===== config.mk =====
export PLATFORM = ihp-sg13g2
export DESIGN_NAME = hazard_stall_ctrl_flat
export DESIGN_NICKNAME = d
export VERILOG_FILES = /design/src/rtl/hazard_stall_ctrl_if.sv /design/src/rtl/hazard_stall_ctrl.sv /design/src/flat_wrapper.sv
export SDC_FILE = /design/constraint.sdc
export NUM_CORES = 1
export LEC_CHECK = 0
export BUFFER_PORTS_ARGS = -buffer_cell sg13g2_buf_2
export CORE_UTILIZATION = 55
export DETAILED_ROUTE_END_ITERATION = 6
export GPL_ROUTABILITY_DRIVEN = 1
export PLACE_DENSITY = 0.86
export SYNTH_ARGS = -nofsm -noshare
export SYNTH_HDL_FRONTEND = slang
export SYNTH_SLANG_ARGS = --single-unit

===== constraint.sdc =====
create_clock -name clock -period 2.1 [get_ports clock]
set_input_delay 0.105 -clock clock [delete_from_list [all_inputs] [get_ports clock]]
set_output_delay 0.105 -clock clock [all_outputs]
set_load 0.01 [all_outputs]

===== src/rtl/hazard_stall_ctrl_if.sv =====
// hazard_stall_ctrl_if: decode/execute hazard inputs and pipeline-control outputs
// exchanged between the core datapath (master) and the hazard/stall controller (slave).
`default_nettype none

interface hazard_stall_ctrl_if #(
  parameter int CNT_W = 16
);
  logic             mem_read_f3;
  logic [4:0]       escrita_f3;
  logic [4:0]       RS_f2;
  logic [4:0]       RT_f2;
  logic             usa_rt_f2;
  logic             muldiv_start_f3;
  logic             muldiv_done;
  logic             branch_taken_f3;
  logic             pc_enable;
  logic             if_id_enable;
  logic             id_ex_enable;
  logic             if_id_flush;
  logic             id_ex_flush;
  logic             ex_mem_flush;
  logic [1:0]       estado;
  logic             erro;
  logic [CNT_W-1:0] ciclos_stall;

  modport master (
    output mem_read_f3, escrita_f3, RS_f2, RT_f2, usa_rt_f2,
           muldiv_start_f3, muldiv_done, branch_taken_f3,
    input  pc_enable, if_id_enable, id_ex_enable,
           if_id_flush, id_ex_flush, ex_mem_flush,
           estado, erro, ciclos_stall
  );

  modport slave (
    input  mem_read_f3, escrita_f3, RS_f2, RT_f2, usa_rt_f2,
           muldiv_start_f3, muldiv_done, branch_taken_f3,
    output pc_enable, if_id_enable, id_ex_enable,
           if_id_flush, id_ex_flush, ex_mem_flush,
           estado, erro, ciclos_stall
  );
endinterface

`default_nettype wire


===== src/rtl/hazard_stall_ctrl.sv =====
// hazard_stall_ctrl: load-use stall, mul/div wait sequencing with timeout, branch flush,
// and a saturating stall-cycle counter for the 5-stage MIPS32 pipeline. Rev 1.0
`default_nettype none

module hazard_stall_ctrl #(
  parameter int MAX_WAIT = 32,
  parameter int CNT_W    = 16
) (
  input  wire                 clock,
  input  wire                 reset_n,
  hazard_stall_ctrl_if.slave  bus
);

  localparam int WAIT_W = (MAX_WAIT > 2) ? $clog2(MAX_WAIT) : 1;

  typedef enum logic [1:0] {
    S_RUN  = 2'b00,
    S_WAIT = 2'b01,
    S_ERRO = 2'b10
  } state_t;

  state_t             r_state;
  state_t             w_state_next;
  logic [WAIT_W-1:0]  r_wcnt;
  logic [WAIT_W-1:0]  w_wcnt_next;
  logic               r_erro;
  logic               w_set_erro;
  logic [CNT_W-1:0]   r_cnt;

  logic w_hz;
  logic w_pc_en, w_if_id_en, w_id_ex_en;
  logic w_if_id_fl, w_id_ex_fl, w_ex_mem_fl;

  assign w_hz = bus.mem_read_f3 && (bus.escrita_f3 != 5'd0) &&
                ((bus.escrita_f3 == bus.RS_f2) ||
                 (bus.usa_rt_f2 && (bus.escrita_f3 == bus.RT_f2)));

  always_ff @(posedge clock or negedge reset_n) begin
    if (!reset_n) begin
      r_state <= S_RUN;
      r_wcnt  <= '0;
      r_erro  <= 1'b0;
      r_cnt   <= '0;
    end else begin
      r_state <= w_state_next;
      r_wcnt  <= w_wcnt_next;
      if (w_set_erro)
        r_erro <= 1'b1;
      if (!w_pc_en && (r_cnt != {CNT_W{1'b1}}))
        r_cnt <= r_cnt + CNT_W'(1);
    end
  end

  // Mealy outputs: stalls must take effect on the same edge the hazard is seen.
  always_comb begin
    w_state_next = r_state;
    w_wcnt_next  = r_wcnt;
    w_set_erro   = 1'b0;
    w_pc_en      = 1'b1;
    w_if_id_en   = 1'b1;
    w_id_ex_en   = 1'b1;
    w_if_id_fl   = 1'b0;
    w_id_ex_fl   = 1'b0;
    w_ex_mem_fl  = 1'b0;

    if (!reset_n) begin
      w_state_next = S_RUN;
      w_wcnt_next  = '0;
      w_pc_en      = 1'b0;
      w_if_id_en   = 1'b0;
      w_id_ex_en   = 1'b0;
      w_if_id_fl   = 1'b1;
      w_id_ex_fl   = 1'b1;
      w_ex_mem_fl  = 1'b1;
    end else begin
      case (r_state)
        S_RUN: begin
          if (bus.branch_taken_f3) begin
            w_if_id_fl = 1'b1;
            w_id_ex_fl = 1'b1;
          end else if (bus.muldiv_start_f3) begin
            w_state_next = S_WAIT;
            w_wcnt_next  = '0;
          end else if (w_hz) begin
            w_pc_en    = 1'b0;
            w_if_id_en = 1'b0;
            w_id_ex_fl = 1'b1;
          end
        end
        S_WAIT: begin
          if (bus.muldiv_done) begin
            w_state_next = S_RUN;
          end else begin
            w_pc_en     = 1'b0;
            w_if_id_en  = 1'b0;
            w_id_ex_en  = 1'b0;
            w_ex_mem_fl = 1'b1;
            w_wcnt_next = r_wcnt + WAIT_W'(1);
            if (r_wcnt == WAIT_W'(MAX_WAIT - 1)) begin
              w_state_next = S_ERRO;
              w_set_erro   = 1'b1;
            end
          end
        end
        S_ERRO:  w_state_next = S_RUN;
        default: w_state_next = S_RUN;
      endcase
    end
  end

  assign bus.pc_enable    = w_pc_en;
  assign bus.if_id_enable = w_if_id_en;
  assign bus.id_ex_enable = w_id_ex_en;
  assign bus.if_id_flush  = w_if_id_fl;
  assign bus.id_ex_flush  = w_id_ex_fl;
  assign bus.ex_mem_flush = w_ex_mem_fl;
  assign bus.estado       = r_state;
  assign bus.erro         = r_erro;
  assign bus.ciclos_stall = r_cnt;

endmodule

`default_nettype wire


===== src/flat_wrapper.sv =====
// flat-port wrapper written by rule: the top's interface ports become plain ports
module hazard_stall_ctrl_flat 
#(
  parameter int MAX_WAIT = 32,
  parameter int CNT_W    = 16
)
  (clock, reset_n, bus_mem_read_f3, bus_escrita_f3, bus_RS_f2, bus_RT_f2, bus_usa_rt_f2, bus_muldiv_start_f3, bus_muldiv_done, bus_branch_taken_f3, bus_pc_enable, bus_if_id_enable, bus_id_ex_enable, bus_if_id_flush, bus_id_ex_flush, bus_ex_mem_flush, bus_estado, bus_erro, bus_ciclos_stall);
  hazard_stall_ctrl_if #(.CNT_W(CNT_W)) bus_i ();
  input  wire clock;
  input  wire reset_n;
  input wire logic [$bits(bus_i.mem_read_f3)-1:0] bus_mem_read_f3;
  input wire logic [$bits(bus_i.escrita_f3)-1:0] bus_escrita_f3;
  input wire logic [$bits(bus_i.RS_f2)-1:0] bus_RS_f2;
  input wire logic [$bits(bus_i.RT_f2)-1:0] bus_RT_f2;
  input wire logic [$bits(bus_i.usa_rt_f2)-1:0] bus_usa_rt_f2;
  input wire logic [$bits(bus_i.muldiv_start_f3)-1:0] bus_muldiv_start_f3;
  input wire logic [$bits(bus_i.muldiv_done)-1:0] bus_muldiv_done;
  input wire logic [$bits(bus_i.branch_taken_f3)-1:0] bus_branch_taken_f3;
  output wire logic [$bits(bus_i.pc_enable)-1:0] bus_pc_enable;
  output wire logic [$bits(bus_i.if_id_enable)-1:0] bus_if_id_enable;
  output wire logic [$bits(bus_i.id_ex_enable)-1:0] bus_id_ex_enable;
  output wire logic [$bits(bus_i.if_id_flush)-1:0] bus_if_id_flush;
  output wire logic [$bits(bus_i.id_ex_flush)-1:0] bus_id_ex_flush;
  output wire logic [$bits(bus_i.ex_mem_flush)-1:0] bus_ex_mem_flush;
  output wire logic [$bits(bus_i.estado)-1:0] bus_estado;
  output wire logic [$bits(bus_i.erro)-1:0] bus_erro;
  output wire logic [$bits(bus_i.ciclos_stall)-1:0] bus_ciclos_stall;
  assign bus_i.mem_read_f3 = bus_mem_read_f3;
  assign bus_i.escrita_f3 = bus_escrita_f3;
  assign bus_i.RS_f2 = bus_RS_f2;
  assign bus_i.RT_f2 = bus_RT_f2;
  assign bus_i.usa_rt_f2 = bus_usa_rt_f2;
  assign bus_i.muldiv_start_f3 = bus_muldiv_start_f3;
  assign bus_i.muldiv_done = bus_muldiv_done;
  assign bus_i.branch_taken_f3 = bus_branch_taken_f3;
  assign bus_pc_enable = bus_i.pc_enable;
  assign bus_if_id_enable = bus_i.if_id_enable;
  assign bus_id_ex_enable = bus_i.id_ex_enable;
  assign bus_if_id_flush = bus_i.if_id_flush;
  assign bus_id_ex_flush = bus_i.id_ex_flush;
  assign bus_ex_mem_flush = bus_i.ex_mem_flush;
  assign bus_estado = bus_i.estado;
  assign bus_erro = bus_i.erro;
  assign bus_ciclos_stall = bus_i.ciclos_stall;
  hazard_stall_ctrl #(.MAX_WAIT(MAX_WAIT), .CNT_W(CNT_W)) u_core (.clock(clock), .reset_n(reset_n), .bus(bus_i));
endmodule

==> results of run 1 <==
-- path summary, 6_finish.rpt --
kind	slack, ps	cells past startpoint	end	from
max in group asynchronous	1300	4	u_core.bus.ciclos_stall[15]	reset_n
max reg2reg	650	7	u_core.bus.ciclos_stall[1]	u_core.bus.estado[1]
min in group asynchronous	350	2	u_core.bus.ciclos_stall[7]	reset_n
min	200	5	u_core.bus.estado[0]	bus_muldiv_start_f3
max	540	7	bus_if_id_enable	u_core.bus.estado[1]
min reg2reg	300	1	u_core.bus.ciclos_stall[6]	u_core.bus.ciclos_stall[6]
-- state kept, by name, indices dropped and copies added, names as in the netlist --
signal and flops:
u_core.bus.estado 2, u_core.bus.erro 1, u_core.bus.ciclos_stall 16, u_core.r_wcnt 5
-- cell families (layout without fill, tap and decap cells) --
| logic type | count (synthesis) | after routing | share of synthesized area, % |
|---|---|---|---|
| and+or+nand+nor | 63 | 63 | 24.7 |
| buffers and inverters | 9 | 62 | 3.34 |
| xor gates and xnor gates | 24 | 24 | 14.6 |
| AOI/OAI and AO/OA | 16 | 16 | 6.74 |
| muxes | 2 | 2 | 1.52 |
| DFF | 24 | 24 | 49.1 |
-- routing by layer --
layer	routed length [um]	vias to the layer above
Metal1	-	596
Metal2	2460	522
Metal3	2100	23
Metal4	129	2
Metal5	15	-
-- stage by stage --
step                      utilization (%)  instance area [um^2]  hold slack (ps)
after floorplan                         -                  2390              202
after global placement               66.8                  2800              281
after detailed placement             66.8                  2800              287
after CTS                            67.9                  2850              195
after global routing                 67.9                  2850              210
final                                67.9                  2850              200
-- power breakdown --
part	internal, W	switching (W)
registers	0.000708	0.0000454
clock network	0.0000477	0.0000874
logic	0.0000974	0.0000877
-- cell type report --
| type | instances | area share, % |
|---|---|---|
| Sequential cell | 24 | 41.3 |
| Multi-Input combinational cell | 105 | 40.0 |
| Timing Repair Buffer | 52 | 16.2 |
| Clock buffer | 5 | 1.59 |
| Inverter | 5 | 0.956 |
-- placed cells by master, fill, tap and decap left out --
cell      netlist  layout
and2_1          7       7
xor2_1          9       9
a21oi_1         2       2
nor2_1          9       9
nand3b_1        1       1
and4_1          2       2
dfrbpq_1       24      24
nand3_1         9       9
mux2_1          2       2
nand2_2         1       1
o21ai_1         9       9
nand4_1         6       6
inv_1           5       5
a22oi_1         2       2
a21oi_2         1       1
nand2_1        11      11
nor3_1          3       3
nor2b_1         1       1
buf_1           2       6
xnor2_1        15      15
nor4_2          1       1
and3_1          1       1
nor2b_2         1       1
or2_1           2       2
and4_2          1       1
nor4_1          1       1
nand2b_1        6       6
buf_2           0      51
a21o_1          2       2
-- worst register-to-register path, delay by kind of cell (launching register included) --
kind	cells	stage delay [ps]
buf+inv	2	350
flops	1	220
simple gates	3	320
xor+xnor	1	110
compound gates	1	340
==> flow_summary.yaml, run 1 <==
status:
  status: "finished, final reports clean"
routing:
  dr.pass1.iters: 4
  vias: 1143
  finalWirelength_mm: 4.71
  ant_nets: 0
  wl_per_cell_um: 24.7
  drc: 0
  via_per_inst: 5.98
  drtIter0Drc: 67
yosys:
  synth_top_flop_cell: "dfrbpq_1"
  synthCells: 138
  seq_area_frac_synth_pct: 49.1
  synth_commonest_cells: "24 x dfrbpq_1, 15 x xnor2_1, 11 x nand2_1"
  synth_area_leader_cell: "dfrbpq_1"
  netlist.area_leader.share_pct: 49.1
  ys_types: 30
  synthMostInstantiatedCell: "dfrbpq_1"
  syn_nets: 160
  netlist_top_cells_area: "dfrbpq_1 49%, xnor2_1 9.1%, xor2_1 5.5%"
  avgSynthCellArea_um2: 17.3
  ys_ff_latch: 24
  syn_area_um2: 2390
  yosysWarnings: 1
power_and_ir_drop:
  vdd_drop_max_v: 0.00596
  power_density_nw_per_um2: 377
  p_leak_nw: 97.4
  finalPower_w: 0.00107
cells_and_area:
  antenna_cells: 0
  synthToLayoutAreaGrowth_pct: 19.0
  fin_nets: 215
  multi_input_area_um2: 1140
  final_layout_size_suffix_gt1_share_pct: 29.3
  fillerInstances: 220
  instances_no_fill: 191
  seq_area_um2: 1180
die:
  dieArea_um2: 10200
  fp-row-count: 17
  taps: 0
  ioPinCount: 47
  core-area_um2: 4190
  die_y_um: 101
  dieWidth_um: 101
  initial_core_util_pct: 57.1
placement:
  gp_congestion: 0.587
  dp.cells: 186
  dp_hpwl_mm: 3.94
  dp_slack_ps: 555
  port_buffers: 46
timing:
  slew_viol_final: 0
  fmax_ghz: 0.642
  period_needed_ps: 1560
  maxSlewHeadroom_pct: 85.2
  worst_slack_ps: 543
  finalHoldViolCount: 0
  fanout_violations: 0
  setup-tns-final_ps: 0
  grt_setup_unrepaired: "false"
  finClkSkew_ps: 2.49
  tightest_slew_ps: 370
  finalSetupViolations: 0
  fin_crit_sh_pct: 74.2
global_routing:
  grt_first_pass_wirelength_mm: 7.66
  gr-total-overflow: 0
  grt_usage_pct: 6.66
  grt.metal4_usage_pct: 0
  grt_busiest_layer: "Metal2"
  grt_max_degree: 9
  antenna_found_initial: 0
  metal2_usage_pct: 16.8
  use_metal3_pct: 10.6
  grt_pass1_vias: 1156
worst_setup_path:
  cp-start-kind: "flip-flop"
  cp_num_buf_inv: 4
  worst_path_most_repeated_cell: "buf_1"
  critPathRequiredTime_ps: 2000
  crit_fanout: 8
  crit_slowest_cell: "o21ai_1"
  timing_worst_setup_path_type: "reg2out"
  critical-path-max-stage-delay_ps: 340
  cp_cell_sequence: "nor2_1, nand4_1, o21ai_1, buf_1, buf_1, inv_1, buf_2"
  end_kind: "output pin"
  cp.arrival_ps: 1450
  crit_family: "buffers and inverters"
clocking:
  h-tree-depth: 2
  clk_pin_slew_ps: 60
  hold_buffers: 0
  insertion_delay_ps: 190
  post-cts-setup-buffers: 0
  cts_tree: "done"
  cts_buffers: 5
  post_cts_resized: 0
  clockBufferDepth: 2
  cts_sinks: 24
  root_buffer: "buf_2"
flow_run:
  drv_cap: 0
worst_hold_path:
  hp-class: "in2reg"
Note: power is estimated with default switching activity, not from simulation.
==> inputs of run 2 (changes only) <==
Settings changed: CORE_UTILIZATION 55 to 51, PLACE_DENSITY 0.86 to 0.8.
Clock period 2.1 ns to 1.5 ns, I/O delays scaled along.
==> run 2 against run 1 <==
Utilization is 2.7 points lower; worst setup slack worse by 330 ps; largest cell class unchanged; hold slack lost 28 ps; total power rose by 41%; routed wire length is 4.2% higher; final cell count rose by 0.52%.
==> flow_summary.yaml, run 2 (synthesis gave the netlist of run 1 again) <==
status:
  status: "finished, final reports clean"
timing:
  fanout_violations: 0
  setup-tns-final_ps: 0
  grt_setup_unrepaired: "false"
  finalHoldViolCount: 0
  finClkSkew_ps: 8.36
  fin_crit_sh_pct: 85.8
  finalSetupViolations: 0
  fmax_ghz: 0.777
  tightest_slew_ps: 352
  slew_viol_final: 0
  holdWs_ps: 172
  maxSlewHeadroom_pct: 86.0
  period_needed_ps: 1290
clocking:
  cts_buffers: 5
  clockBufferDepth: 2
  cts_tree: "done"
  cts_sinks: 24
  hold_buffers: 0
  insertion_delay_ps: 200
  clk_pin_slew_ps: 70
  h-tree-depth: 2
  root_buffer: "buf_2"
placement:
  dp.cells: 187
  gp_congestion: 0.491
  dp_hpwl_mm: 4.14
  port_buffers: 46
worst_setup_path:
  timing_worst_setup_path_type: "reg2reg"
  cp.arrival_ps: 1370
  crit_fanout: 7
  critPathRequiredTime_ps: 1590
  end_kind: "flip-flop"
  r2r-start: "u_core.bus.ciclos_stall[0]"
  cp-start-kind: "flip-flop"
  critPathLaunch: "u_core.bus.ciclos_stall[0]"
global_routing:
  gr-total-overflow: 0
  grt_first_pass_wirelength_mm: 7.81
  grt_max_degree: 9
  antenna_found_initial: 0
  grt_usage_pct: 6.68
  grt_pass1_vias: 1216
cells_and_area:
  fin_nets: 216
  instances_no_fill: 192
  mostFrequentLayoutCell: "buf_2"
  synthToLayoutAreaGrowth_pct: 19.3
  fin_util_pct: 65.2
  fillerInstances: 242
  layout_common_cells: "52 x buf_2, 24 x dfrbpq_1, 15 x xnor2_1, 11 x nand2_1"
  final_layout_size_suffix_gt1_share_pct: 29.7
  largest_reg_flops: 16
  antenna_cells: 0
die:
  die_y_um: 104
  ioPinCount: 47
  taps: 0
  fp-row-count: 17
  initial_core_util_pct: 54.6
  dieWidth_um: 104
  dieArea_um2: 10700
  core-area_um2: 4380
routing:
  dr.pass1.iters: 4
  finalWirelength_mm: 4.91
  ant_nets: 0
  via_per_inst: 5.95
  drc: 0
  drtIter0Drc: 78
  vias: 1143
  wl_per_cell_um: 25.6
power_and_ir_drop:
  finalPower_w: 0.00151
  power_density_nw_per_um2: 529
  vdd_drop_max_v: 0.00415
  p_leak_nw: 107
worst_hold_path:
  hp-start: "bus_muldiv_start_f3"
  hp-class: "in2reg"
flow_run:
  drv_cap: 0
## run 2: cell types whose count changed in the layout (fill, tap and decap cells not counted)
cell / change
buf_2: +1
## run 2: power by group
part           internal (W)  switching (W)
sequential         0.000991      0.0000656
clock             0.0000668       0.000125
combinational      0.000137       0.000125
## run 2: what timing repair did
item                       CTS  global route
resized for setup            0             1
setup buffers                0             0
setup endpoints to repair    0             2
## run 2: layer usage
| layer | vias to the layer above | share of wire, % | wire length (um) | GRT usage (%) |
|---|---|---|---|---|
| Metal5 | - | 0 | 0 | 0 |
| Metal4 | 0 | 1.9 | 92 | 0 |
| Metal3 | 18 | 45 | 2210 | 10.0 |
| Metal2 | 527 | 53 | 2610 | 17.7 |
| Metal1 | 598 | - | - | - |
## run 2: metrics by stage
stage	setup slack (ps)	instance area [um^2]
after floorplan	377	2390
after detailed placement	150	2810
after CTS	199	2850
after global placement	246	2810
after global routing	45.7	2860
final	213	2860
## run 2: final timing paths
kind / to / slack [ps] / depth (start not counted)
worst min register to register: u_core.bus.ciclos_stall[10] / 310 / 1
min in group asynchronous: u_core.bus.ciclos_stall[0] / 320 / 2
worst max register to register: u_core.bus.ciclos_stall[13] / 210 / 5
worst max-delay path: u_core.bus.ciclos_stall[13] / 210 / 5
max in group asynchronous: u_core.bus.estado[1] / 760 / 4
worst min-delay path: u_core.bus.estado[0] / 170 / 5
## run 2: area by class of cell
type | count | area (um^2) | share of cell area [%]
inverter | 5 | 27.2 | 0.953
clock buffer | 5 | 45.4 | 1.59
multi-input combinational | 105 | 1140 | 39.8
timing repair buffer | 53 | 470 | 16.5
sequential | 24 | 1180 | 41.2
## run 2: critical path: stages, from the launching register on
cell	delay [ps]
dfrbpq_1	240
and4_1	210
nand4_1	220
a21oi_2	210
nand4_1	180
xnor2_1	120
==> inputs of run 3 (changes only) <==
Settings changed: BUFFER_PORTS_ARGS -buffer_cell sg13g2_buf_2 to -buffer_cell sg13g2_buf_1.
==> run 3 against run 2 <==
Sequential cell count stayed put; cell area down 3.2%; combinational power is 13% lower; critical path type is now reg2out; critical endpoint is now bus_pc_enable; largest power group unchanged; highest routed layer is now Metal5.
==> flow_summary.yaml, run 3 (synthesis gave the netlist of run 1 again) <==
die:
  dieWidth_um: 104
  ioPinCount: 47
  taps: 0
  core-area_um2: 4380
  initial_core_util_pct: 54.6
  die_y_um: 104
  dieArea_um2: 10700
  fp-row-count: 17
worst_setup_path:
  timing_worst_setup_path_type: "reg2out"
  crit_slowest_cell: "dfrbpq_1"
  cp.arrival_ps: 1180
  end_kind: "output pin"
  crit_family: "buffers and inverters"
  critical-path-max-stage-delay_ps: 250
  cp_cell_sequence: "nand2b_1, o21ai_1, inv_1, o21ai_1, buf_1, inv_1, buf_1"
  cp_num_buf_inv: 4
  cp-start-kind: "flip-flop"
  critPathRequiredTime_ps: 1420
  crit_fanout: 8
global_routing:
  grt_pass1_vias: 1244
  gr-total-overflow: 0
  grt_max_degree: 9
  antenna_found_initial: 0
  grt_usage_pct: 6.39
  grt_first_pass_wirelength_mm: 7.55
clocking:
  post-cts-setup-buffers: 0
  root_buffer: "buf_2"
  h-tree-depth: 2
  cts_sinks: 24
  clk_pin_slew_ps: 70
  hold_buffers: 0
  clockBufferDepth: 2
  cts_tree: "done"
  post_cts_resized: 0
  cts_buffers: 5
  insertion_delay_ps: 200
routing:
  via_per_inst: 6.03
  ant_nets: 0
  wl_per_cell_um: 24.6
  metal4_length_um: 89
  finalWirelength_mm: 4.69
  wl_metal3_mm: 2.29
  wl_metal2_mm: 2.31
  vias: 1152
  drtIter0Drc: 77
  dr.pass1.iters: 4
  drc: 0
placement:
  gp_congestion: 0.490
  port_buffers: 46
  dp_hpwl_mm: 3.85
  dp_slack_ps: 159
power_and_ir_drop:
  p_leak_nw: 112
  vdd_drop_max_v: 0.00566
  power_density_nw_per_um2: 536
cells_and_area:
  fin_util_pct: 63.1
  antenna_cells: 0
  largest_reg_flops: 16
  synthToLayoutAreaGrowth_pct: 15.5
  layout_common_cells: "52 x buf_1, 24 x dfrbpq_1, 15 x xnor2_1, 11 x nand2_1"
  fin_nets: 215
  mostFrequentLayoutCell: "buf_1"
  final_layout_size_suffix_gt1_share_pct: 5.24
timing:
  finalSetupViolations: 0
  grt_setup_unrepaired: "false"
  maxSlewHeadroom_pct: 86.9
  setup-tns-final_ps: 0
  period_needed_ps: 1250
  fanout_violations: 0
  fmax_ghz: 0.798
  tightest_slew_ps: 329
  slew_viol_final: 0
  finalHoldViolCount: 0
  worst_slack_ps: 248
  fin_crit_sh_pct: 83.5
  finClkSkew_ps: 4.81
worst_hold_path:
  hp-class: "in2reg"
flow_run:
  drv_cap: 0
status:
  status: "finished, final reports clean"
## run 3: layout make-up
cell class,count,area (um^2)
flip-flops and latches,24,1180
inverters,5,27.2
multi-input cells,105,1140
repair buffers,52,377
fillers,229,1620
clock buffers,5,45.4
## run 3: per-layer routing
layer	global-route usage (%)	share of wire, %	vias up
Metal5	0	0.064	-
Metal4	0	1.9	2
Metal3	10.6	49	21
Metal2	15.5	49	536
Metal1	-	-	593
## run 3: stage by stage
| step | instance area, um^2 | instances | hold slack [ps] | power [W] |
|---|---|---|---|---|
| after detailed placement | 2720 | 186 | 284 | 0.00131 |
| after global placement | 2720 | 186 | 281 | 0.00130 |
| final | 2760 | 191 | 158 | 0.00148 |
| after floorplan | 2390 | 138 | 172 | 0.00119 |
| after CTS | 2760 | 191 | 145 | 0.00149 |
| after global routing | 2760 | 191 | 186 | 0.00155 |
## run 3: final timing paths
| kind | startpoint | end | slack, ps | depth (start not counted) |
|---|---|---|---|---|
| worst max-delay path | u_core.bus.estado[0] | bus_pc_enable | 250 | 7 |
| worst min-delay path | bus_muldiv_start_f3 | u_core.bus.estado[0] | 160 | 5 |
| worst max register to register | u_core.bus.ciclos_stall[1] | u_core.bus.ciclos_stall[10] | 280 | 5 |
| worst min register to register | u_core.bus.ciclos_stall[6] | u_core.bus.ciclos_stall[6] | 300 | 1 |
| max in group asynchronous | reset_n | u_core.r_wcnt[4] | 700 | 4 |
| min in group asynchronous | reset_n | u_core.bus.ciclos_stall[11] | 250 | 2 |
## run 3: power breakdown
group	internal (W)	total (W)	switching [W]
Sequential	0.000991	0.00106	0.0000652
Combinational	0.000110	0.000229	0.000118
Clock	0.0000669	0.000195	0.000128
Total	0.00117	0.00148	0.000312
## run 3: worst min-delay path, cell delays in order
cell and delay (ps):
buf_1 60, nand2b_1 50, nor2_1 40, a22oi_1 70, inv_1 30
